## config.mk

```make
export PLATFORM = asap7
export DESIGN_NAME = intc
export DESIGN_NICKNAME = d
export VERILOG_FILES = /design/src/rtl/intc.sv
export SDC_FILE = /design/constraint.sdc
export NUM_CORES = 1
export LEC_CHECK = 0
export ABC_AREA = 1
export BUFFER_PORTS_ARGS = -buffer_cell BUFx2_ASAP7_75t_R
export CAP_MARGIN = 20
export CORE_MARGIN = 1
export CORE_UTILIZATION = 59
export CORNER = BC
export DETAILED_ROUTE_END_ITERATION = 16
export GPL_TIMING_DRIVEN = 1
export MAX_ROUTING_LAYER = M5
export PLACE_DENSITY = 0.92
export SKIP_CTS_REPAIR_TIMING = 1
export SLEW_MARGIN = 20
export SYNTH_ARGS = -nofsm -noshare
export SYNTH_HDL_FRONTEND = slang
export SYNTH_SLANG_ARGS = --single-unit
```

## constraint.sdc

```tcl
# times in ps, capacitances in fF
create_clock -name clk -period 310 [get_ports clk]
set_clock_uncertainty 10 [all_clocks]
set_input_delay 93 -clock clk [delete_from_list [all_inputs] [get_ports clk]]
set_output_delay 93 -clock clk [all_outputs]
set_load 1 [all_outputs]
```

## src/rtl/intc.sv

```systemverilog
// Interrupt controller: synchronised sources, per-bit edge/level pending logic,
// enable mask, and an irq_out FSM that forces a low gap after each acknowledge.
module intc #(
  parameter logic [4:0] BASE_ADDR  = 5'h1c,
  parameter int         NUM_IRQS   = 8,
  parameter int         GAP_CYCLES = 4
) (
  input  logic                clk,
  input  logic                rst_n,
  input  logic [4:0]          csr_a,
  input  logic [7:0]          csr_di,
  input  logic                csr_we,
  output logic [7:0]          csr_do,
  input  logic [NUM_IRQS-1:0] irq_in,
  output logic                irq_out
);

  localparam logic [4:0] ADDR_EN   = BASE_ADDR;
  localparam logic [4:0] ADDR_PEND = BASE_ADDR + 5'd1;
  localparam logic [4:0] ADDR_EDGE = BASE_ADDR + 5'd2;
  localparam logic [4:0] ADDR_RAW  = BASE_ADDR + 5'd3;
  localparam logic [7:0] IRQ_MASK  = 8'((16'd1 << NUM_IRQS) - 16'd1);
  localparam logic [3:0] GAP_LOAD  = 4'(GAP_CYCLES - 1);

  typedef enum logic [1:0] {
    IDLE   = 2'd0,
    ACTIVE = 2'd1,
    GAP    = 2'd2
  } state_t;

  logic [NUM_IRQS-1:0] sync_meta;
  logic [NUM_IRQS-1:0] sync;
  logic [NUM_IRQS-1:0] sync_d;

  logic [7:0] en_q;
  logic [7:0] edge_mode_q;
  logic [7:0] pend_q;
  logic [7:0] pend_nx;
  logic [7:0] raw;
  logic [7:0] rise;
  logic [7:0] w1c;

  logic wr_en;
  logic wr_pend;
  logic wr_edge;
  logic active;
  logic ack;

  state_t     state;
  state_t     state_nx;
  logic [3:0] gap_cnt;
  logic       irq_nx;

  function automatic logic [7:0] widen(input logic [NUM_IRQS-1:0] v);
    logic [7:0] r;
    r = '0;
    r[NUM_IRQS-1:0] = v;
    return r;
  endfunction

  // Stage: two-flop synchroniser plus one delay flop for rising-edge detection
  always_ff @(posedge clk or negedge rst_n) begin
    if (!rst_n) begin
      sync_meta <= '0;
      sync      <= '0;
      sync_d    <= '0;
    end else begin
      sync_meta <= irq_in;
      sync      <= sync_meta;
      sync_d    <= sync;
    end
  end

  assign raw     = widen(sync);
  assign rise    = raw & ~widen(sync_d);
  assign wr_en   = csr_we && (csr_a == ADDR_EN);
  assign wr_pend = csr_we && (csr_a == ADDR_PEND);
  assign wr_edge = csr_we && (csr_a == ADDR_EDGE);
  assign w1c     = wr_pend ? (csr_di & IRQ_MASK) : 8'h00;
  assign ack     = wr_pend && ((csr_di & IRQ_MASK) != 8'h00);

  // Edge bits latch a rise (beating a same-cycle clear); level bits track sync.
  always_comb begin
    pend_nx = IRQ_MASK & ((edge_mode_q & (rise | (pend_q & ~w1c))) |
                          (~edge_mode_q & raw));
  end

  // Stage: CSR registers
  always_ff @(posedge clk or negedge rst_n) begin
    if (!rst_n) begin
      en_q        <= 8'h00;
      edge_mode_q <= 8'h00;
      pend_q      <= 8'h00;
    end else begin
      pend_q <= pend_nx;
      if (wr_en) begin
        en_q <= csr_di & IRQ_MASK;
      end
      if (wr_edge) begin
        edge_mode_q <= csr_di & IRQ_MASK;
      end
    end
  end

  assign active = |(pend_q & en_q);

  always_comb begin
    case (csr_a)
      ADDR_EN:   csr_do = en_q;
      ADDR_PEND: csr_do = pend_q;
      ADDR_EDGE: csr_do = edge_mode_q;
      ADDR_RAW:  csr_do = raw;
      default:   csr_do = 8'h00;
    endcase
  end

  // Stage: output FSM state, gap counter and registered irq_out
  always_ff @(posedge clk or negedge rst_n) begin
    if (!rst_n) begin
      state   <= IDLE;
      gap_cnt <= 4'd0;
      irq_out <= 1'b0;
    end else begin
      state   <= state_nx;
      irq_out <= irq_nx;
      if ((state == ACTIVE) && (state_nx == GAP)) begin
        gap_cnt <= GAP_LOAD;
      end else if ((state == GAP) && (gap_cnt != 4'd0)) begin
        gap_cnt <= gap_cnt - 4'd1;
      end
    end
  end

  always_comb begin
    state_nx = state;
    case (state)
      IDLE: begin
        if (active) begin
          state_nx = ACTIVE;
        end
      end
      ACTIVE: begin
        if (ack) begin
          state_nx = GAP;
        end else if (!active) begin
          state_nx = IDLE;
        end
      end
      GAP: begin
        if (gap_cnt == 4'd0) begin
          state_nx = active ? ACTIVE : IDLE;
        end
      end
      default: state_nx = IDLE;
    endcase
  end

  always_comb begin
    irq_nx = (state_nx == ACTIVE);
  end

endmodule

```

==> results of run 1 <==
-- through the flow --
step / worst slack, ps / hold WS [ps]
finish: 5.37 / 18.1
global route: 1.14 / 19.9
CTS: -5.64 / 18.7
detailed placement: -4.27 / 21.2
global placement: -2.46 / 20.9
floorplan: 25.9 / 20.8
-- routing by layer --
layer  up-vias  routed length (um)  track usage (%)
M1         939                   -                -
M2        1299                 220             17.8
M3         113                 308             16.1
M4          21                  51             2.16
M5           0                  20             2.09
M6           0                   0                -
M7           -                   0                -
-- area by class of cell --
| class | count | area [um2] | share of cell area (%) |
|---|---|---|---|
| multi-input combinational | 150 | 15.9 | 34.4 |
| tie | 54 | 2.36 | 5.11 |
| tap | 60 | 1.75 | 3.79 |
| timing repair buffer | 35 | 2.65 | 5.74 |
| inverter | 54 | 2.36 | 5.11 |
| clock buffer | 6 | 0.539 | 1.17 |
| sequential | 54 | 20.5 | 44.3 |
| clock inverter | 2 | 0.146 | 0.316 |
-- placed cells by master, fill, tap and decap left out --
cell	n
AND2x2	3
BUFx2	37
NAND3x2	1
OR4x1	1
OAI21x1	36
BUFx8	1
AOI22x1	4
NOR2x1	21
NAND2x1	39
BUFx3	2
XNOR2x2	1
NOR2x2	1
XOR2x2	1
AND2x4	1
TIEHIx1	54
AO21x1	1
BUFx6f	1
INVx3	2
AOI211x1	1
NAND2x2	7
INVx1	54
AND3x4	1
DFFASRHQNx1	54
AND3x1	17
AOI21x1	14
-- worst reg2reg max path: cells and delay by family, from the launching register on --
family | cells | stage delay [ps]
xor gates and xnor gates | 1 | 26
buffers and inverters | 2 | 29
DFF | 1 | 59
and+or+nand+nor | 3 | 41
-- state kept, by name (all words and copies together) (netlist names) --
signal / count
en_q: 8
sync_meta: 8
pend_q: 8
raw: 8
gap_cnt: 4
edge_mode_q: 8
sync_d: 8
state: 2
-- cell families (layout without fill, tap and decap cells) --
family | count (synthesis) | after routing
DFF | 54 | 54
AOI/OAI and AO/OA | 56 | 56
and+or+nand+nor | 92 | 92
buffers and inverters | 60 | 97
xor gates and xnor gates | 2 | 2
other | 1 | 54
-- power by group --
group,switching (mW),internal [mW],total [mW]
Sequential,0.0267,0.250,0.277
Combinational,0.0881,0.0505,0.139
Clock,0.0812,0.0406,0.122
-- path summary, 6_finish.rpt --
kind,start,to,slack [ps],cells after the start
min reg2reg,sync_meta[2],raw[2],18,1
max reg2reg,state[1],gap_cnt[0],135,6
max in group asynchronous,rst_n,gap_cnt[0],182,1
min in group asynchronous,rst_n,sync_meta[4],67,1
min,sync_meta[2],raw[2],18,1
max,csr_a[0],csr_do[2],5,6
==> flow_summary.ini, run 1 <==
[logic_synthesis]
syn_area_um2 = 39.8
synth_flop_cell = DFFASRHQNx1
synthArstFlopShare_pct = 100
synth_comb_area_leader = simple AND/OR/NAND/NOR gates
synth_fa_ha_area_share_pct = 0
syn_inst = 265
synthTopCellsByCount = 54 x DFFASRHQNx1, 54 x INVx1, 39 x NAND2x1, 36 x OAI21x1, 21 x NOR2x1
netlist.area_leader.share_pct = 51.4
synth_compound_area_share_pct = 16.8
synth_area_leaders = DFFASRHQNx1 51%, OAI21x1 11%, NAND2x1 8.6%, INVx1 5.9%, NOR2x1 4.6%
ys_warn_count = 1
syn_area_per_cell_um2 = 0.150
synth-xor-area-share_pct = 0.806
synth-simple-area-share_pct = 22.1
yosysSeqAreaShare_pct = 51.4
synth_seq_cells = 54
synth_top_area_cell = DFFASRHQNx1
synth_cell_types = 22

[global_routing]
grt_overflow = 0
grt_pass1_wl_um = 1030
grt_max_degree = 55
grt_usage_pct = 10.2
grt_pass1_vias = 2316

[sta]
period_needed_ps = 305
tightest_slew_ps = 178
final_hold_viol_count = 0
setup_viol = 0
clock.fmax_mhz = 3280
grt_setup_unrepaired = false
slew_viol_final = 0
fin_tns_setup_ps = 0
timing.final.crit_share_pct = 98.3
slew_headroom_pct = 44.3

[power]
power_uw = 538
p_per_area_mw_per_mm2 = 11600
p_leak_nw = 20.7
peakVddDrop_mv = 2.96

[layout]
insertedDiodeCount = 0
fillCellCount = 347
drive_above_1_share_pct = 16.6
area_growth_pct = 16.0
final_cells = 415
fin_util_pct = 69.9
final_nets = 378
final_cell_area_um2 = 46.2

[setup_path]
crit_buf_inv = 2
path_max_fanout = 17
crit_path_start_kind = primary input
critPathKind = primary input to primary output
path_cells = BUFx2 > AND2x2 > AND3x1 > AOI21x1 > NAND2x1 > BUFx2
critPathArrivalTime_ps = 202
crit_top_cell = BUFx2
cp_top_family = simple AND/OR/NAND/NOR gates
cp_slowest_stage_delay_ps = 35
crit_slowest_cell = AND2x2
worstSetupEndpointType = primary output
crit_required_ps = 207

[floorplanning]
num_rows = 30
die_w_um = 10.2
start_util_pct = 60.3
dieArea_um2 = 104
die_h_um = 10.2
coreArea_um2 = 66.0
ios = 33

[placement]
io_buffers = 32
hpwl_um = 467
gp_congestion = 0.585
place_area_um2 = 45.4
dp_cells = 407

[job]
drv_cap = 0

[routing]
drt_iter0_markers = 31
wl_per_cell_um = 1.45
dr.pass1.iters = 4
num_vias = 2372
drt_wl_total_um = 601
drt.antenna.violating_nets = 0
via_per_inst = 5.72
drc_errors = 0

[clocking]
clkSlewWorstSetupHoldPaths_ps = 35
cts_buffer_depth = 2
clk_latency_ps = 43
numCtsBuffers = 5
cts.sinks = 54
cts_tree = built
cts-root-buf = BUFx2
cts_htree_levels = 2

[min_path]
hold_path_class = flop to flop

[run_status]
status = finished clean
Note: power is estimated with default switching activity, not from simulation.
==> run 2, diff against run 1 <==
--- a/config.mk
+++ b/config.mk
@@ -8,13 +8,16 @@
 export ABC_AREA = 1
 export BUFFER_PORTS_ARGS = -buffer_cell BUFx2_ASAP7_75t_R
 export CAP_MARGIN = 20
+export CELL_PAD_IN_SITES_DETAIL_PLACEMENT = 1
+export CELL_PAD_IN_SITES_GLOBAL_PLACEMENT = 2
 export CORE_MARGIN = 1
-export CORE_UTILIZATION = 59
+export CORE_UTILIZATION = 40
 export CORNER = BC
 export DETAILED_ROUTE_END_ITERATION = 16
 export GPL_TIMING_DRIVEN = 1
 export MAX_ROUTING_LAYER = M5
-export PLACE_DENSITY = 0.92
+export PLACE_DENSITY = 0.9
+export SETUP_SLACK_MARGIN = 50.0
 export SKIP_CTS_REPAIR_TIMING = 1
 export SLEW_MARGIN = 20
 export SYNTH_ARGS = -nofsm -noshare
==> flow_summary.ini, run 2 (synthesized netlist as in run 1, its figures left out) <==
[power]
power.net_switching_uw = 206
seqPwrFrac_pct = 51.3
intPower_uw = 334
power_uw = 540
p_per_area_mw_per_mm2 = 11400
peakVddDrop_mv = 2.84
pwr-share-comb_pct = 26.6
p_leak_nw = 21.9
clockPowerShare_pct = 22.1
swShare_pct = 38.2

[routing]
drt_iter0_markers = 78
dr.pass1.iters = 2
drt.antenna.violating_nets = 0
num_vias = 2463
drc_errors = 0
via_per_inst = 5.70
drt_wl_total_um = 710
wl_per_cell_um = 1.64

[global_routing]
grt_pass1_wl_um = 1150
grt_max_degree = 55
grt_pass1_vias = 2373
grt_overflow = 0
grt_usage_pct = 8.02

[clocking]
cts_tree = built
cts_htree_levels = 2
cts-root-buf = BUFx2
clk_latency_ps = 45
cts_buffer_depth = 2
cts.sinks = 54
clkSlewWorstSetupHoldPaths_ps = 38
numCtsBuffers = 5

[layout]
area_growth_pct = 19.3
final_cell_mix = 54 x INVx1, 54 x DFFASRHQNx1, 54 x TIEHIx1, 39 x NAND2x1, 36 x OAI21x1
drive_above_1_share_pct = 17.8
final_nets = 383
final_cells = 432
insertedDiodeCount = 0

[sta]
final_hold_viol_count = 0
setup_viol = 0
tightest_slew_ps = 125
timing.final.crit_share_pct = 96.0
grt_setup_unrepaired = true
slew_viol_final = 0
slew_headroom_pct = 60.8
hold_ws_ps = 17.5
period_needed_ps = 298
clock.fmax_mhz = 3360
fin_tns_setup_ps = 0

[placement]
dp_cells = 421
hpwl_um = 519
gp_congestion = 0.552
io_buffers = 32

[setup_path]
path_max_fanout = 5
reg2reg_from = state[1]
ff2ff_setup_slack_ps = 134
endpoint = csr_do[0]
critPathArrivalTime_ps = 195
crit_required_ps = 207
crit_path_start_kind = primary input
startpoint = csr_a[2]
reg2reg_depth = 6
rr_endpoint = gap_cnt[0]
critPathKind = primary input to primary output
worstSetupEndpointType = primary output

[floorplanning]
num_rows = 36
ios = 33
start_util_pct = 41.2
die_h_um = 12.0
coreArea_um2 = 96.6
dieArea_um2 = 143
die_w_um = 12.0

[job]
drv_cap = 0

[min_path]
hold_path_class = flop to flop

[run_status]
status = finished clean
-- run 2: cell count changes in the layout (fill, tap and decap cells not counted) --
cell     change
AND2x4       +2
BUFx3        +5
BUFx12f      +1
AND2x2       -1
BUFx6f       +4
BUFx8        -1
INVx5        +1
BUFx2        -6
-- run 2: layout make-up --
| cell class | count | area, um2 |
|---|---|---|
| fillers | 641 | 49.1 |
| flip-flops and latches | 54 | 20.5 |
| multi-input cells | 151 | 16.1 |
| repair buffers | 39 | 3.50 |
| inverters | 54 | 2.36 |
| tie cells | 54 | 2.36 |
| well taps | 72 | 2.10 |
| clock buffers | 5 | 0.365 |
| clock inverters | 3 | 0.248 |
-- run 2: stage by stage --
stage               util, %  worst slack, ps  instance area (um2)
floorplan                 -             33.2                 42.3
global placement       47.7             1.53                 46.0
detailed placement     47.7             1.26                 46.0
CTS                    48.3            0.576                 46.6
global route           49.2             8.65                 47.5
finish                 49.2             12.4                 47.5
-- run 2: worst min-delay path by stage --
stage                       from  cells past startpoint  slack, ps  endpoint
floorplan           sync_meta[0]                      1         21    raw[0]
global placement    sync_meta[5]                      1         21    raw[5]
detailed placement  sync_meta[4]                      1         21    raw[4]
CTS                 sync_meta[1]                      1         19    raw[1]
global route        sync_meta[0]                      1         17    raw[0]
finish              sync_meta[1]                      1         18    raw[1]
-- run 2: power groups by stage --
stage          registers (mW)  clock network [mW]  logic [mW]
4_1_cts                 0.278               0.122       0.141
3_5_place_dp            0.284                   0       0.141
2_1_floorplan           0.281                   0       0.114
3_3_place_gp            0.283                   0       0.139
6_report                0.277               0.119       0.143
5_1_grt                 0.280               0.130       0.151
-- run 2: per-layer routing --
metal	global-route usage, %	part of all wire [%]	routed length, um
M3	12.5	51	365
M5	2.02	3.2	23
M7	-	0	0
M4	1.66	5.4	38
M2	13.9	40	282
M6	-	0	0
-- run 2: worst max-delay path, cell delays in order --
cell and delay (ps):
BUFx12f 10, AND3x4 21, BUFx6f 13, AND2x4 18, AOI22x1 10, NAND2x1 13, BUFx3 14
==> run 3, diff against run 2 <==
--- a/config.mk
+++ b/config.mk
@@ -15,7 +15,6 @@
 export CORNER = BC
 export DETAILED_ROUTE_END_ITERATION = 16
 export GPL_TIMING_DRIVEN = 1
-export MAX_ROUTING_LAYER = M5
 export PLACE_DENSITY = 0.9
 export SETUP_SLACK_MARGIN = 50.0
 export SKIP_CTS_REPAIR_TIMING = 1
==> flow_summary.ini, run 3 (synthesized netlist as in run 1, its figures left out) <==
[routing]
num_vias = 2430
wl_per_cell_um = 1.66
drt.antenna.violating_nets = 0
drt_iter0_markers = 99
drc_errors = 0
m2_length_um = 280
drt_wl_total_um = 717
dr.pass1.iters = 4
wl_m3_um = 362
wl_m4_um = 48
via_per_inst = 5.61

[power]
p_per_area_mw_per_mm2 = 11100
peakVddDrop_mv = 3.29
clockPowerShare_pct = 20.4
swShare_pct = 36.7
power.net_switching_uw = 194
p_leak_nw = 22.2
seqPwrFrac_pct = 52.3
pwr-share-comb_pct = 27.3
intPower_uw = 335
power_uw = 530

[layout]
final_nets = 385
final_cell_mix = 54 x INVx1, 54 x DFFASRHQNx1, 54 x TIEHIx1, 39 x NAND2x1, 36 x OAI21x1
final_cells = 433
drive_above_1_share_pct = 18.0
insertedDiodeCount = 0
area_growth_pct = 19.9
final_cell_area_um2 = 47.7
fin_util_pct = 49.4

[global_routing]
grt_usage_pct = 6.23
grt_max_degree = 55
gr-usage-m2_pct = 14.2
grt_util_m3_pct = 12.5
grt_pass1_wl_um = 1160
grt-busiest-layer = M2
grt_overflow = 0
grt_util_m4_pct = 1.79
grt_pass1_vias = 2418

[setup_path]
critPathKind = primary input to primary output
path_max_fanout = 6
worstSetupEndpointType = primary output
cp_top_family = simple AND/OR/NAND/NOR gates
crit_path_start_kind = primary input
crit_buf_inv = 3
crit_required_ps = 207
crit_slowest_cell = AND3x4
critPathArrivalTime_ps = 194
cp_slowest_stage_delay_ps = 21
path_cells = BUFx12f > AND3x4 > BUFx6f > AND3x1 > AOI21x1 > NAND2x1 > BUFx2

[clocking]
cts.sinks = 54
cts_tree = built
clkSlewWorstSetupHoldPaths_ps = 34
cts_htree_levels = 2
cts_buffer_depth = 2
cts-root-buf = BUFx2
clk_latency_ps = 42
numCtsBuffers = 5

[sta]
grt_setup_unrepaired = true
slew_headroom_pct = 56.5
slew_viol_final = 0
tightest_slew_ps = 139
final_hold_viol_count = 0
timing.final.crit_share_pct = 95.7
fin_tns_setup_ps = 0
clock.fmax_mhz = 3370
hold_ws_ps = 17.4
setup_ws_ps = 13.3
setup_viol = 0
period_needed_ps = 297

[floorplanning]
coreArea_um2 = 96.6
die_h_um = 12.0
start_util_pct = 41.2
dieArea_um2 = 143
ios = 33
die_w_um = 12.0
num_rows = 36

[placement]
post-place-ws_ps = 1.63
gp_congestion = 0.507
place_area_um2 = 46.0
io_buffers = 32
dp_cells = 421
hpwl_um = 523

[min_path]
hold_path_class = flop to flop

[run_status]
status = finished clean

[job]
drv_cap = 0
run 3: changes by cell type in the layout (fill, tap and decap cells not counted):
cell,before,now
INVx3,2,0
BUFx2,31,30
AND2x2,2,1
BUFx3,7,11
BUFx6f,5,6
INVx5,1,0
AND2x4,3,4
run 3: cell type report:
cell class,instances,area [um2]
Fill cell,651,48.8
Tap cell,72,2.10
Tie cell,54,2.36
Sequential cell,54,20.5
Multi-Input combinational cell,151,16.2
Inverter,54,2.36
Timing Repair Buffer,41,3.78
Clock buffer,7,0.510
run 3: power groups by stage:
| stage | logic (mW) | registers, mW | clock network, mW |
|---|---|---|---|
| 2_1_floorplan | 0.114 | 0.281 | 0 |
| 3_3_place_gp | 0.139 | 0.283 | 0 |
| 3_5_place_dp | 0.141 | 0.284 | 0 |
| 4_1_cts | 0.141 | 0.277 | 0.112 |
| 5_1_grt | 0.153 | 0.280 | 0.119 |
| 6_report | 0.145 | 0.277 | 0.108 |
run 3: per-layer routing:
layer  part of all wire, %  vias to the layer above
M2                      39                     1363
M1                       -                      952
M3                      50                       93
M5                     3.5                        0
M7                       0                        -
M6                       0                        0
M4                     6.7                       22
run 3: worst paths after layout:
path,start,endpoint,slack (ps),cells after the start
worst max-delay path,csr_a[2],csr_do[2],13,7
max in group asynchronous,rst_n,sync_d[5],189,2
worst min register to register,sync_meta[1],raw[1],17,1
min in group asynchronous,rst_n,gap_cnt[1],66,2
worst max register to register,state[1],gap_cnt[0],136,6
worst min-delay path,sync_meta[1],raw[1],17,1
